<file path="src/rtl/tpic_loopback_check.sv">
// Watches the TPIC daisy-chain: every bit leaving the chain end must equal the bit that
// entered CHAIN_BITS sclks earlier, and every frame must be exactly CHAIN_BITS sclks long.
//
// state    | meaning
// ---------+---------------------------------------------------------------
// IDLE     | disabled; status outputs and delay line hold
// WAIT_RCK | enabled; discard the partial frame until the next rck rise
// SHIFT    | in a frame; shift/compare one bit per sclk rise
// EVAL     | one clk; publish frame status and clear the accumulators
module tpic_loopback_check #(
    parameter int CHAIN_BITS = 432,
    parameter int IDX_W      = 9,
    parameter int CNT_W      = 16
) (
    input  logic             clk,
    input  logic             reset,
    input  logic             enable,
    input  logic             tpic_sclk,
    input  logic             tpic_rck,
    input  logic             tpic_sout,
    input  logic             tpic_miso,
    output logic             frame_done,
    output logic             frame_ok,
    output logic             len_err,
    output logic             primed,
    output logic [CNT_W-1:0] mismatch_cnt,
    output logic [IDX_W-1:0] first_err_idx,
    output logic [CNT_W-1:0] frame_cnt
);

    // bit_cnt is one bit wider than IDX_W so it can reach CHAIN_BITS+1 for any legal IDX_W
    localparam logic [IDX_W:0] LEN     = (IDX_W+1)'(CHAIN_BITS);
    localparam logic [IDX_W:0] LEN_SAT = (IDX_W+1)'(CHAIN_BITS + 1);

    typedef enum logic [1:0] {IDLE, WAIT_RCK, SHIFT, EVAL} state_t;

    state_t                  state, state_nxt;
    logic [2:0]              sclk_sync, rck_sync;
    logic [1:0]              sout_sync, miso_sync;
    logic                    sclk_rise, rck_rise, sout_d, miso_d;
    logic [CHAIN_BITS-1:0]   hist;
    logic [IDX_W:0]          bit_cnt;
    logic [CNT_W-1:0]        err_cnt;
    logic [IDX_W-1:0]        err_idx;
    logic                    len_bad;

    always_ff @(posedge clk or negedge reset) begin
        if (!reset) begin
            sclk_sync <= '0;
            rck_sync  <= '0;
            sout_sync <= '0;
            miso_sync <= '0;
        end else begin
            sclk_sync <= {sclk_sync[1:0], tpic_sclk};
            rck_sync  <= {rck_sync[1:0], tpic_rck};
            sout_sync <= {sout_sync[0], tpic_sout};
            miso_sync <= {miso_sync[0], tpic_miso};
        end
    end

    // data is taken from the same stage that produces the sclk edge
    assign sclk_rise = sclk_sync[1] & ~sclk_sync[2];
    assign rck_rise  = rck_sync[1] & ~rck_sync[2];
    assign sout_d    = sout_sync[1];
    assign miso_d    = miso_sync[1];
    assign len_bad   = (bit_cnt != LEN);

    always_ff @(posedge clk or negedge reset) begin
        if (!reset) state <= IDLE;
        else        state <= state_nxt;
    end

    always_comb begin
        state_nxt = state;
        case (state)
            IDLE:     if (enable)   state_nxt = WAIT_RCK;
            WAIT_RCK: if (rck_rise) state_nxt = SHIFT;
            SHIFT:    if (rck_rise) state_nxt = EVAL;
            EVAL:                   state_nxt = SHIFT;
            default:                state_nxt = IDLE;
        endcase
        if (!enable) state_nxt = IDLE;
    end

    always_ff @(posedge clk or negedge reset) begin
        if (!reset) begin
            hist          <= '0;
            bit_cnt       <= '0;
            err_cnt       <= '0;
            err_idx       <= '1;
            frame_done    <= 1'b0;
            frame_ok      <= 1'b0;
            len_err       <= 1'b0;
            primed        <= 1'b0;
            mismatch_cnt  <= '0;
            first_err_idx <= '1;
            frame_cnt     <= '0;
        end else begin
            frame_done <= 1'b0;
            if (!enable || state == WAIT_RCK) begin
                bit_cnt <= '0;
                err_cnt <= '0;
                err_idx <= '1;
            end else if (state == SHIFT) begin
                if (sclk_rise) begin
                    if (primed && (bit_cnt < LEN) && (miso_d != hist[CHAIN_BITS-1])) begin
                        if (err_cnt != '1) err_cnt <= err_cnt + CNT_W'(1);
                        if (err_cnt == '0) err_idx <= bit_cnt[IDX_W-1:0];
                    end
                    hist <= {hist[CHAIN_BITS-2:0], sout_d};
                    if (bit_cnt != LEN_SAT) bit_cnt <= bit_cnt + (IDX_W+1)'(1);
                end
            end else if (state == EVAL) begin
                // status lands together with the frame_done pulse
                frame_done    <= 1'b1;
                len_err       <= len_bad;
                frame_ok      <= primed & ~len_bad & (err_cnt == '0);
                mismatch_cnt  <= err_cnt;
                first_err_idx <= err_idx;
                frame_cnt     <= frame_cnt + CNT_W'(1);
                primed        <= ~len_bad;
                bit_cnt       <= '0;
                err_cnt       <= '0;
                err_idx       <= '1;
            end
        end
    end

endmodule

</file>
<file path="config.mk">
export PLATFORM = ihp-sg13g2
export DESIGN_NAME = tpic_loopback_check
export DESIGN_NICKNAME = d
export VERILOG_FILES = /design/src/rtl/tpic_loopback_check.sv
export SDC_FILE = /design/constraint.sdc
export NUM_CORES = 1
export LEC_CHECK = 0
export ABC_AREA = 1
export BUFFER_PORTS_ARGS = -buffer_cell sg13g2_buf_4
export CAP_MARGIN = 10
export CORE_MARGIN = 20
export CORE_UTILIZATION = 40
export CTS_CLUSTER_DIAMETER = 60
export CTS_CLUSTER_SIZE = 4
export DETAILED_ROUTE_END_ITERATION = 10
export SLEW_MARGIN = 15
export SYNTH_ARGS = -nofsm -noshare
export SYNTH_HDL_FRONTEND = slang
export SYNTH_SLANG_ARGS = --single-unit
</file>
<file path="constraint.sdc">
create_clock -name clk -period 2.1 [get_ports clk]
set_input_delay 0.525 -clock clk [delete_from_list [all_inputs] [get_ports clk]]
set_output_delay 0.525 -clock clk [all_outputs]
set_load 0.02 [all_outputs]
</file>
* After elaboration in Yosys (flattened, before gate mapping)
Cells that the tools add are included.
Word-level totals: word-level logic and storage cells 80, flip-flop bits (word level) 524, input bits 7, output and inout bits 45
Cells by class: $add $sub $neg 3, bitwise logic cells 9, reduce and logical (&&, ||, !) cells 13, order comparisons 1, multiplexer cells 24, equality and inequality tests 14
Operators with widths (count):
- 16-bit 2-to-1 mux | 6
- 9-bit 2-to-1 mux | 6
- 10-bit 2-to-1 mux | 5
- 16-bit by 1-bit adder with 16-bit output, second input constant | 2
- 10-bit by 9-bit != test with 1-bit output, second input constant | 2
- 16-bit logical NOT | 1
- 16-bit != test, second input constant | 1
- 3-bit by 2-bit != test with 1-bit output, second input constant | 4
- 10-bit by 1-bit adder with 10-bit output, second input constant | 1
- 10-bit by 9-bit < comparator with 1-bit output, second input constant | 1
- 3-bit != test, second input constant | 3
- 3-bit AND reduction | 3
- 2-bit case mux with 4 select lines | 1
- 4-bit AND reduction | 2
- 2-bit 2-to-1 mux | 3
- 1-bit NOT | 5
- 1-bit bitwise AND | 4
- 2-bit == test, second input constant | 2
- 1-bit 2-to-1 mux | 3
- 3-bit nonzero test | 1
- 2-bit by 1-bit == test with 1-bit output, second input constant | 1
- 1-bit logical AND | 2
- 2-bit logical NOT | 1
- 2-bit AND reduction | 1
- 3 further kinds | 3

* Longest topological paths before layout
Gate-level depths: netlist of run 1.
word-level depth 7, gate-level depth with buffers 12, gate-level depth less buffers 12

* Worst setup path after synthesis of run 1
Ideal clock, no wire load.
path kind input to register, from in enable, to reg frame_cnt[15], buffers on the path 0, required time 1.976 ns, arrival 1.598 ns, stages on the path 12, library setup time 0.124 ns, setup slack 0.377 ns, cell sequence inv_1 > nor2_1 > inv_1 > nor2_2 > nand2_2 > nor3_2 > nand2_2 > nor2b_2 > nand3_1 > nor2b_2 > nand3_1 > xnor2_1
On the way: longest elaborated chain between the ends 4
Ends and longest elaborated chain:
- start, declared | RTL line 17 | input logic enable,
- 1-bit logical NOT | RTL line 100 | if (!enable || state == WAIT_RCK) begin
- 1-bit logical OR | RTL line 100
- 1-bit NOT (no source line)
- 3-bit AND reduction (no source line)
- end signal, assigned | RTL line 120 | frame_cnt <= frame_cnt + CNT_W'(1);
- end, declared | RTL line 28 | output logic [CNT_W-1:0] frame_cnt
No other way between the ends. A chain may end at the register's enable or synchronous reset.

* Worst setup path in the final report of run 1
from reg err_cnt[0], to reg err_cnt[7]
On the way: longest elaborated chain between the ends 6, elaborated cells on any way between the ends 9, those cells by class add/sub (1); eq/ne (2); mux (5); reduce/logical (1)
Ends and longest elaborated chain:
- start, declared | RTL line 43 | logic [CNT_W-1:0] err_cnt;
- start signal, assigned | RTL line 107 | if (err_cnt != '1) err_cnt <= err_cnt + CNT_W'(1);
- 16-bit by 1-bit adder with 16-bit output | RTL line 107
- 16-bit 2-to-1 mux | RTL line 107
- 16-bit 2-to-1 mux | RTL line 106 | if (primed && (bit_cnt < LEN) && (miso_d != hist[CHAIN_BITS-1])) begin
- 16-bit 2-to-1 mux | RTL line 105 | if (sclk_rise) begin
- 16-bit 2-to-1 mux | RTL line 104 | end else if (state == SHIFT) begin
- 16-bit 2-to-1 mux | RTL line 100
Several ways; a longest one is shown, not always the timed one. The select of a mux whose other input is x is not followed.

==> key figures, run 1 <==
Cells and area
  – Ratio of cells with drive above 1 in the final layout: 16.6%
  – FF/Latch Area: 25700 um2
  – Fin util: 52.1%
  – Multi-input logic area: 10200 um2
  – Fin area: 46900 um2
  – NumNets Final: 1725
  – N_diodes: 0
  – Fillers: 4404
  – Synthesis-to-finish area growth: 28.2%

Global routing
  – Pin count of the biggest net entering global routing: 17
  – Global-route wire length before repair: 76800 um
  – Initial antenna violation count: 0
  – Gr usage total: 5.17%
  – Vias in the first global route: 12400
  – GR Layer Usage Metal2: 12.2%
  – Metal4 GRT Util: 0%
  – Busiest grt layer: Metal2
  – GR Overflow Total: 0
  – Metal3 usage: 8.81%

Synth
  – Top cells by area, synth: dfrbpq_1 70%, mux2_1 21%, nand2_1 1.2%
  – Yosys top cell area share: 70.1%
  – Post-synthesis sequential area ratio: 70.1%
  – Largest family of logic cells by synthesized area: multiplexers
  – Largest area contributor in the netlist: dfrbpq_1
  – Compound-Gate Fraction of Synth Area: 1.40%
  – Cells after synthesis: 1338
  – Netlist cell types: 24
  – Synth Warn #: 1
  – Mapped Nets: 1345
  – Post-synthesis simple-gate area fraction: 4.63%
  – Synthesized area: 36600 um2
  – Syn Area/Cell: 27.4 um2
  – Synthesized flop and latch total: 524
  – XOR/XNOR Fraction of Synth Area: 0.476%
  – Post-synthesis mux area share: 21.3%

Run status
  – Failing checks: fanout limit
  – Outcome: finished with violations

Clock tree
  – Number of buffers created by CTS: 181
  – CTS tree: built
  – # clock sinks: 524
  – Setup Fix Bufs, Post-CTS: 0
  – Clock Path Buffers: 4
  – CTS H-tree depth: 5
  – Clk Latency, worst-skew pair: 380 ps
  – Hold Buf Count CTS: 0
  – CTS root buffer: buf_16
  – Cts repair resizes: 0
  – Reg clk slew, reported paths: 20 ps

Timing
  – Final hold slack: 188 ps
  – Clock skew: 11.4 ps
  – Number of max-fanout violations in the final report: 1
  – Slew Viols, Final: 0
  – Fin crit share: 87.2%
  – FMAX: 546 MHz
  – Number of hold violations in the final report: 0
  – Tmin final: 1830 ps
  – Unrepaired setup endpoints after global routing: no
  – Worst rel slew slack: 84.9%
  – Final setup viols: 0
  – Setup TNS: 0 ps
  – Post-route setup slack: 269 ps
  – Worst slew pin tran: 378 ps

Detailed routing
  – Vias: 10900
  – Antenna-violating nets left: 0
  – WL/cell: 26.4 um
  – Remaining DRCs: 0
  – Initial DRC count: 350
  – Routed WL: 45500 um
  – Pre-antenna DRT Iters: 4
  – Vias per cell: 6.33

Floorplanning
  – # rows: 79
  – DIE AREA: 117000 um2
  – Ports: 52
  – Die H: 343 um
  – Core area: 90200 um2
  – Tap cells: 0
  – Initial Util: 40.6%
  – Die Span X: 343 um

Pwr
  – PwrDens: 670 nW/um2
  – Leakage power: 3180 nW
  – Maximum vdd ir drop: 10.2 mV

Worst setup path
  – Crit path kind: reg -> reg
  – Crit path cell chain: nand2_2, nor3_2, nand4_1, nor3_2, nand4_1, nor3_2, nand3_1, buf_1, buf_1, nand3_1, nand2_1
  – Data required time of the worst path: 2350 ps
  – Worst setup SP type: flip-flop
  – Most frequent CP cell: nor3_2
  – Max FO, Critical Path: 8
  – Arrival @ worst endpoint: 2080 ps
  – Worst setup EP type: flip-flop
  – Worst path max stage delay: 230 ps
  – Crit path max-delay family: simple AND/OR/NAND/NOR gates
  – WP buf/inv: 2
  – CP max-delay cell: dfrbpq_1

Placed design
  – GP Congestion: 0.473
  – Port buffer count: 51
  – Placed Area: 38500 um2
  – Hpwl dp: 29700 um
  – Post-Place Setup Slack: 48.3 ps

Run
  – MaxCap Viol Count: 0

Hold path
  – Min-delay worst type: reg -> reg
routing by layer:
| metal | share of wire [%] | routed length, um |
|---|---|---|
| Metal2 | 54 | 24400 |
| Metal3 | 46 | 20900 |
| Metal4 | 0.33 | 152 |
| Metal5 | 0 | 0 |
flip-flops by register name, summed over array words and instances (netlist names):
name	count
hist	432
err_idx	9
sclk_sync	3
first_err_idx	9
miso_sync	2
primed	1
bit_cnt	10
frame_done	1
sout_sync	2
err_cnt	16
mismatch_cnt	16
len_err	1
frame_cnt	16
rck_sync	3
state	2
frame_ok	1
area by class of cell:
class	instances	share of cell area [%]
clock buffers	185	17.9
inverters	52	0.615
clock inverters	2	0.0309
flip-flops and latches	524	54.7
multi-input cells	701	21.7
repair buffers	258	5.08
metrics by stage:
step           power, mW  cells
2_1_floorplan       14.2   1338
3_3_place_gp        14.6   1533
3_5_place_dp        14.6   1535
4_1_cts             31.6   1722
5_1_grt             32.1   1722
6_report            31.4   1722
cells in the mapped netlist:
cell and n:
a21o_1 1, a21oi_1 28, buf_1 58, buf_4 2
buf_8 1, dfrbpq_1 524, inv_1 49, inv_2 3
mux2_1 430, nand2_1 63, nand2_2 6, nand2b_1 1
nand3_1 26, nand4_1 5, nor2_1 58, nor2_2 2
nor2b_1 7, nor2b_2 2, nor3_1 24, nor3_2 5
nor4_1 4, o21ai_1 27, xnor2_1 7, xor2_1 5
placed cells by master (no fill, tap or decap), types with 22 or more instances in the layout:
cell type,Yosys,routed
dfrbpq_1,524,524
a21oi_1,28,28
nor2_1,58,58
buf_4,2,54
inv_1,49,49
buf_16,0,185
buf_1,58,177
mux2_1,430,430
nor3_1,24,24
buf_2,0,22
nand2_1,63,63
nand3_1,26,26
o21ai_1,27,27
worst paths after layout:
path / startpoint / endpoint / slack [ps] / depth (start not counted)
hold / removal: rck_sync[0] / rck_sync[1] / 190 / 0
setup reg to reg: err_cnt[0] / err_cnt[7] / 270 / 11
max in group asynchronous: reset / hist[129] / 1090 / 5
hold reg to reg: rck_sync[0] / rck_sync[1] / 190 / 0
setup / recovery: err_cnt[0] / err_cnt[7] / 270 / 11
min in group asynchronous: reset / hist[181] / 390 / 1
cell families after synthesis:
kind of cell,Yosys count
AOI/OAI and AO/OA,56
xor gates and xnor gates,12
buffers and inverters,113
DFF,524
muxes,430
and+or+nand+nor,203
power by group:
| group | internal [mW] | switching [mW] |
|---|---|---|
| combinational | 0.269 | 0.365 |
| clock | 12.8 | 4.18 |
| sequential | 13.8 | 0.0771 |
| total | 26.8 | 4.62 |
No activity file was read; power rests on OpenSTA's default activity.
==> inputs of run 2 (changes only) <==
REMOVE_ABC_BUFFERS = 1   (was default)
==> run 2 against run 1 <==
Combinational power hardly changed. Core utilization barely moved. Clock-buffer cell count unchanged. Register-to-register slack got worse by 20 ps. Sequential power is essentially flat. Largest cell class unchanged. Critical path type unchanged. Hold slack better by 2.2 ps. The run still ends with fanout limit unresolved.
==> key figures, run 2 (synthesis results as in run 1) <==
Run status
  – Outcome: finished with violations (unchanged)
  – Failing checks: fanout limit (unchanged)

Floorplanning
  – # rows: 79 (unchanged)
  – Core area: 90200 um2 (unchanged)
  – Die H: 343 um (unchanged)
  – Initial Util: 40.6% (unchanged)
  – DIE AREA: 117000 um2 (unchanged)
  – Ports: 52 (unchanged)
  – Tap cells: 0 (unchanged)
  – Die Span X: 343 um (unchanged)

Timing
  – Worst rel slew slack: 87.1% (was 84.9%)
  – Slew Viols, Final: 0 (unchanged)
  – Tmin final: 1850 ps (was 1830 ps)
  – Unrepaired setup endpoints after global routing: no (unchanged)
  – Clock skew: 14.7 ps (was 11.4 ps)
  – Final hold slack: 191 ps (was 188 ps)
  – Worst slew pin tran: 324 ps (was 378 ps)
  – FMAX: 540 MHz (was 546 MHz)
  – Post-route setup slack: 248 ps (was 269 ps)
  – Final setup viols: 0 (unchanged)
  – Fin crit share: 88.2% (was 87.2%)
  – Number of max-fanout violations in the final report: 1 (unchanged)
  – Number of hold violations in the final report: 0 (unchanged)

Hold path
  – Min-delay worst type: reg -> reg (unchanged)
  – Hold path depth: 0 (unchanged)
  – Worst hold start: sout_sync[0] (was rck_sync[0])

Cells and area
  – Commonest non-fill, non-tap cell in the layout: dfrbpq_1 (unchanged)
  – Synthesis-to-finish area growth: 28.1% (was 28.2%)
  – NumNets Final: 1717 (was 1725)
  – Fillers: 4355 (was 4404)
  – Largest register FFs: 432 (unchanged)
  – N_diodes: 0 (unchanged)
  – Ratio of cells with drive above 1 in the final layout: 16.6% (about the same)
  – Final non-filler cell total: 1715 (was 1722)
  – Most frequent cells in the layout: 524 x dfrbpq_1, 430 x mux2_1, 185 x buf_16 (unchanged)
  – Most flop-heavy register: hist (unchanged)

Worst setup path
  – Data required time of the worst path: 2350 ps (about the same)
  – Crit path kind: reg -> reg (unchanged)
  – Worst setup EP type: flip-flop (unchanged)
  – Max FO, Critical Path: 8 (unchanged)
  – Worst Setup SP: err_cnt[0] (unchanged)
  – Worst R2R Start: err_cnt[0] (unchanged)
  – Worst setup SP type: flip-flop (unchanged)
  – Arrival @ worst endpoint: 2100 ps (was 2080 ps)
  – Reg2reg path depth: 11 (unchanged)

Detailed routing
  – Routed WL: 45300 um (was 45500 um)
  – Vias per cell: 6.36 (was 6.33)
  – WL/cell: 26.4 um (about the same)
  – Initial DRC count: 333 (was 350)
  – Metal4 Wirelength: 273 um (was 152 um)
  – Antenna-violating nets left: 0 (unchanged)
  – Routed Metal3 length: 21100 um (was 20900 um)
  – Remaining DRCs: 0 (unchanged)
  – Pre-antenna DRT Iters: 4 (unchanged)
  – Vias: 10900 (about the same)
  – WL Metal2: 23900 um (was 24400 um)

Clock tree
  – CTS tree: built (unchanged)
  – CTS root buffer: buf_16 (unchanged)
  – Reg clk slew, reported paths: 20 ps (about the same)
  – Cts repair resizes: 0 (unchanged)
  – # clock sinks: 524 (unchanged)
  – Hold Buf Count CTS: 0 (unchanged)
  – CTS H-tree depth: 5 (unchanged)
  – Number of buffers created by CTS: 181 (unchanged)
  – Clk Latency, worst-skew pair: 380 ps (about the same)
  – Clock Path Buffers: 4 (unchanged)
  – Setup Fix Bufs, Post-CTS: 0 (unchanged)

Global routing
  – Initial antenna violation count: 0 (unchanged)
  – GR Overflow Total: 0 (unchanged)
  – Pin count of the biggest net entering global routing: 17 (unchanged)
  – Gr usage total: 5.15% (was 5.17%)
  – Vias in the first global route: 12400 (about the same)
  – Global-route wire length before repair: 76200 um (was 76800 um)

Placed design
  – Hpwl dp: 29300 um (was 29700 um)
  – Placed cells: 1527 (was 1535)
  – Post-Place Setup Slack: 122 ps (was 48.3 ps)
  – GP Congestion: 0.478 (was 0.473)
  – Port buffer count: 51 (unchanged)

Pwr
  – PwrDens: 670 nW/um2 (about the same)
  – Leakage power: 3190 nW (was 3180 nW)
  – Maximum vdd ir drop: 8.82 mV (was 10.2 mV)

Run
  – MaxCap Viol Count: 0 (unchanged)
-- run 2: cell types whose count changed in the layout (fill, tap and decap cells not counted), sizes merged --
cell  delta
buf      -8
inv      +1
-- run 2: cell type report --
cell class | instances | area [um2] | share of cell area (%)
Sequential cell | 524 | 25700 | 54.7
Multi-Input combinational cell | 701 | 10200 | 21.7
Clock buffer | 185 | 8390 | 17.9
Inverter | 52 | 288 | 0.615
Clock inverter | 3 | 18.1 | 0.0387
Timing Repair Buffer | 250 | 2350 | 5.01
-- run 2: final timing paths --
| kind | endpoint | slack, ps |
|---|---|---|
| min in group asynchronous | hist[136] | 510 |
| min | sout_sync[1] | 190 |
| min reg2reg | sout_sync[1] | 190 |
| max | err_cnt[8] | 250 |
| max in group asynchronous | sout_sync[1] | 990 |
| max reg2reg | err_cnt[8] | 250 |
-- run 2: where the power goes --
group          switching, mW  internal (mW)
Clock                   4.18           12.8
Combinational          0.366          0.267
Sequential            0.0767           13.8
-- run 2: worst max-delay path, stage by stage (launching register included) --
cell,delay [ps]
dfrbpq_1,230
nand2_2,80
nor3_2,140
nand4_1,210
nor3_2,150
nand4_1,190
nor3_2,140
nand3_1,140
buf_1,160
buf_1,170
nand3_1,60
nand2_1,60
-- run 2: stage by stage --
stage / util [%] / total power, mW / area [um2] / TNS [ps]
6_report: 52.0 / 31.4 / 46900 / 0
5_1_grt: 52.0 / 32.1 / 46900 / 0
4_1_cts: 52.0 / 31.6 / 46900 / 0
3_5_place_dp: 42.7 / 14.6 / 38500 / 0
3_3_place_gp: 42.7 / 14.6 / 38500 / 0
2_1_floorplan: - / 14.3 / 36100 / -3803750
-- run 2: routing by layer --
layer / GRT usage, % / share of wire, %
Metal2: 12.0 / 53
Metal3: 8.84 / 47
Metal4: 0.0326 / 0.60
Metal5: 0 / 0
==> inputs of run 3 (changes only) <==
ABC_AREA = 0   (was 1)
==> run 3 against run 2 <==
The run still ends with fanout limit unresolved. Routed wire length is 1.1% higher. Core utilization is 0.92 points lower. Sequential share of layout area is 0.32 points lower. Sequential power hardly changed. Flip-flop and latch count stayed put. Clock power hardly changed. Hold slack better by 1.3 ps. Total power is 0.82% lower. Register-to-register slack better by 220 ps. Synthesized cell count is 0.90% lower. Non-clock buffer count is 6 higher. Via count is 1.5% lower. Critical endpoint is now hist[256]. Largest power group unchanged.
==> key figures, run 3 <==
Run
  – MaxCap Viol Count: 0 (unchanged)

Pwr
  – PwrDens: 661 nW/um2 (was 670 nW/um2)
  – Sw Ratio: 14.5% (was 14.7%)
  – Maximum vdd ir drop: 5.66 mV (was 8.82 mV)
  – Internal power: 26.6 mW (was 26.8 mW)
  – Leakage power: 3300 nW (was 3190 nW)
  – Power after layout: 31.2 mW (was 31.4 mW)
  – Logic pwr share: 1.7% (was 2.0%)
  – Clock Power Share: 54.3% (was 53.9%)
  – Net Sw Power: 4.52 mW (was 4.62 mW)
  – Seq pwr share: 44.0% (was 44.1%)

Timing
  – Slew Viols, Final: 0 (unchanged)
  – Worst slew pin tran: 366 ps (was 324 ps)
  – Worst rel slew slack: 85.4% (was 87.1%)
  – Number of max-fanout violations in the final report: 1 (unchanged)
  – Clock skew: 11.8 ps (was 14.7 ps)
  – Number of hold violations in the final report: 0 (unchanged)
  – Final setup viols: 0 (unchanged)
  – Tmin final: 1630 ps (was 1850 ps)
  – Fin crit share: 77.7% (was 88.2%)
  – Final hold slack: 192 ps (was 191 ps)
  – Unrepaired setup endpoints after global routing: no (unchanged)
  – FMAX: 613 MHz (was 540 MHz)

Placed design
  – Hpwl dp: 29700 um (was 29300 um)
  – Placed Area: 38800 um2 (was 38500 um2)
  – GP Congestion: 0.500 (was 0.478)
  – Placed cells: 1499 (was 1527)
  – Port buffer count: 51 (unchanged)

Cells and area
  – Final non-filler cell total: 1688 (was 1715)
  – Most frequent cells in the layout: 524 x dfrbpq_1, 446 x mux2_1, 185 x buf_16 (was 524 x dfrbpq_1, 430 x mux2_1, 185 x buf_16)
  – Commonest non-fill, non-tap cell in the layout: dfrbpq_1 (unchanged)
  – Fillers: 4506 (was 4355)
  – Fin area: 47200 um2 (was 46900 um2)
  – Most flop-heavy register: hist (unchanged)
  – Ratio of cells with drive above 1 in the final layout: 16.5% (was 16.6%)
  – N_diodes: 0 (unchanged)
  – Largest register FFs: 432 (unchanged)
  – NumNets Final: 1689 (was 1717)
  – Synthesis-to-finish area growth: 26.2% (was 28.1%)
  – Fin util: 51.1% (was 52.0%)

Clock tree
  – Reg clk slew, reported paths: 20 ps (about the same)
  – Setup Fix Bufs, Post-CTS: 0 (unchanged)
  – Clk Latency, worst-skew pair: 380 ps (about the same)
  – Hold Buf Count CTS: 0 (unchanged)
  – Clock Path Buffers: 4 (unchanged)
  – Cts repair resizes: 0 (unchanged)
  – CTS root buffer: buf_16 (unchanged)
  – CTS H-tree depth: 5 (unchanged)
  – CTS tree: built (unchanged)
  – Number of buffers created by CTS: 181 (unchanged)
  – # clock sinks: 524 (unchanged)

Synth
  – Post-synthesis mux area share: 21.6% (was 21.3%)
  – Syn Area/Cell: 28.2 um2 (was 27.4 um2)
  – Synth Warn #: 1 (unchanged)
  – Largest family of logic cells by synthesized area: multiplexers (unchanged)
  – Post-synthesis simple-gate area fraction: 3.85% (was 4.63%)
  – Top_reg_cell synth: dfrbpq_1 (unchanged)
  – Compound-Gate Fraction of Synth Area: 1.62% (was 1.40%)
  – Top cells by area, synth: dfrbpq_1 69%, mux2_1 22%, buf_4 1.7% (was dfrbpq_1 70%, mux2_1 21%, nand2_1 1.2%)
  – Post-synthesis sequential area ratio: 68.7% (was 70.1%)
  – Cells after synthesis: 1326 (was 1338)
  – Synthesized area: 37400 um2 (was 36600 um2)
  – Largest area contributor in the netlist: dfrbpq_1 (unchanged)
  – Netlist cell types: 32 (was 24)
  – Synthesized flop and latch total: 524 (unchanged)
  – XOR/XNOR Fraction of Synth Area: 0.932% (was 0.476%)
  – Most common cell in the synthesized netlist: dfrbpq_1 (unchanged)
  – Post-synth top cells: 524 x dfrbpq_1, 446 x mux2_1, 43 x buf_4 (was 524 x dfrbpq_1, 430 x mux2_1, 63 x nand2_1)
  – Yosys top cell area share: 68.7% (was 70.1%)

Global routing
  – Initial antenna violation count: 0 (unchanged)
  – Vias in the first global route: 12300 (was 12400)
  – Global-route wire length before repair: 77100 um (was 76200 um)
  – Gr usage total: 5.06% (was 5.15%)
  – GR Overflow Total: 0 (unchanged)
  – Pin count of the biggest net entering global routing: 17 (unchanged)

Worst setup path
  – Data required time of the worst path: 2350 ps (about the same)
  – Arrival @ worst endpoint: 1880 ps (was 2100 ps)
  – Worst setup EP type: flip-flop (unchanged)
  – Crit path kind: reg -> reg (unchanged)
  – Worst setup SP type: flip-flop (unchanged)
  – Max FO, Critical Path: 8 (unchanged)

Detailed routing
  – Vias per cell: 6.37 (was 6.36)
  – Remaining DRCs: 0 (unchanged)
  – Initial DRC count: 305 (was 333)
  – WL/cell: 27.1 um (was 26.4 um)
  – Pre-antenna DRT Iters: 4 (unchanged)
  – Routed WL: 45800 um (was 45300 um)
  – Antenna-violating nets left: 0 (unchanged)
  – Vias: 10700 (was 10900)

Floorplanning
  – Initial Util: 40.5% (was 40.6%)
  – Tap cells: 0 (unchanged)
  – DIE AREA: 120000 um2 (was 117000 um2)
  – Ports: 52 (unchanged)
  – Die H: 346 um (was 343 um)
  – # rows: 80 (was 79)
  – Die Span X: 346 um (was 343 um)
  – Core area: 92300 um2 (was 90200 um2)

Hold path
  – Min-delay worst type: reg -> reg (unchanged)

Run status
  – Outcome: finished with violations (unchanged)
  – Failing checks: fanout limit (unchanged)
run 3: critical path: stages, from the launching register on:
cell and delay [ps]:
dfrbpq_1 260, nand3b_1 130, buf_1 150, nor2_1 110
buf_4 160, buf_8 100, buf_1 150, buf_1 240
mux2_1 210
run 3: worst paths after layout:
check | startpoint | slack (ps) | end | depth (start not counted)
setup reg to reg | state[1] | 470 | hist[256] | 8
setup / recovery | state[1] | 470 | hist[256] | 8
min in group asynchronous | reset | 510 | hist[265] | 2
max in group asynchronous | reset | 1040 | hist[35] | 4
hold / removal | sout_sync[0] | 190 | sout_sync[1] | 0
hold reg to reg | sout_sync[0] | 190 | sout_sync[1] | 0
run 3: stage by stage:
step                setup TNS [ps]  setup slack [ps]
floorplan                 -5801780            -13450
global placement                 0               356
detailed placement               0               338
CTS                              0               428
global route                     0               321
finish                           0               467
run 3: final cells by class:
type                       count  area [um2]  share of cell area (%)
clock inverter                 4        21.8                  0.0462
multi-input combinational    686       10500                    22.2
sequential                   524       25700                    54.4
timing repair buffer         256        2430                    5.15
inverter                      33         180                   0.381
clock buffer                 185        8390                    17.8
run 3: power by group through the flow:
stage          combinational [mW]  sequential [mW]  clock, mW
2_1_floorplan               0.344             13.8          0
3_3_place_gp                0.511             13.8          0
3_5_place_dp                0.519             13.8          0
4_1_cts                     0.526             13.7       17.1
5_1_grt                     0.564             13.7       17.6
6_report                    0.515             13.7       16.9
run 3: logic make-up after synthesis:
family                 count (synthesis)
AO/OA/AOI/OAI                         60
XOR/XNOR                              24
buffers and inverters                116
flip-flops                           524
multiplexers                         446
AND/OR/NAND/NOR                      156
run 3: per-layer routing:
metal   GRT usage, %  routed length (um)  vias up  part of all wire [%]
Metal1             -                   -     5830                     -
Metal2          11.8               24100     4880                    53
Metal3          8.72               21400       39                    47
Metal4        0.0210                 287        0                  0.63
Metal5             0                   0        -                     0
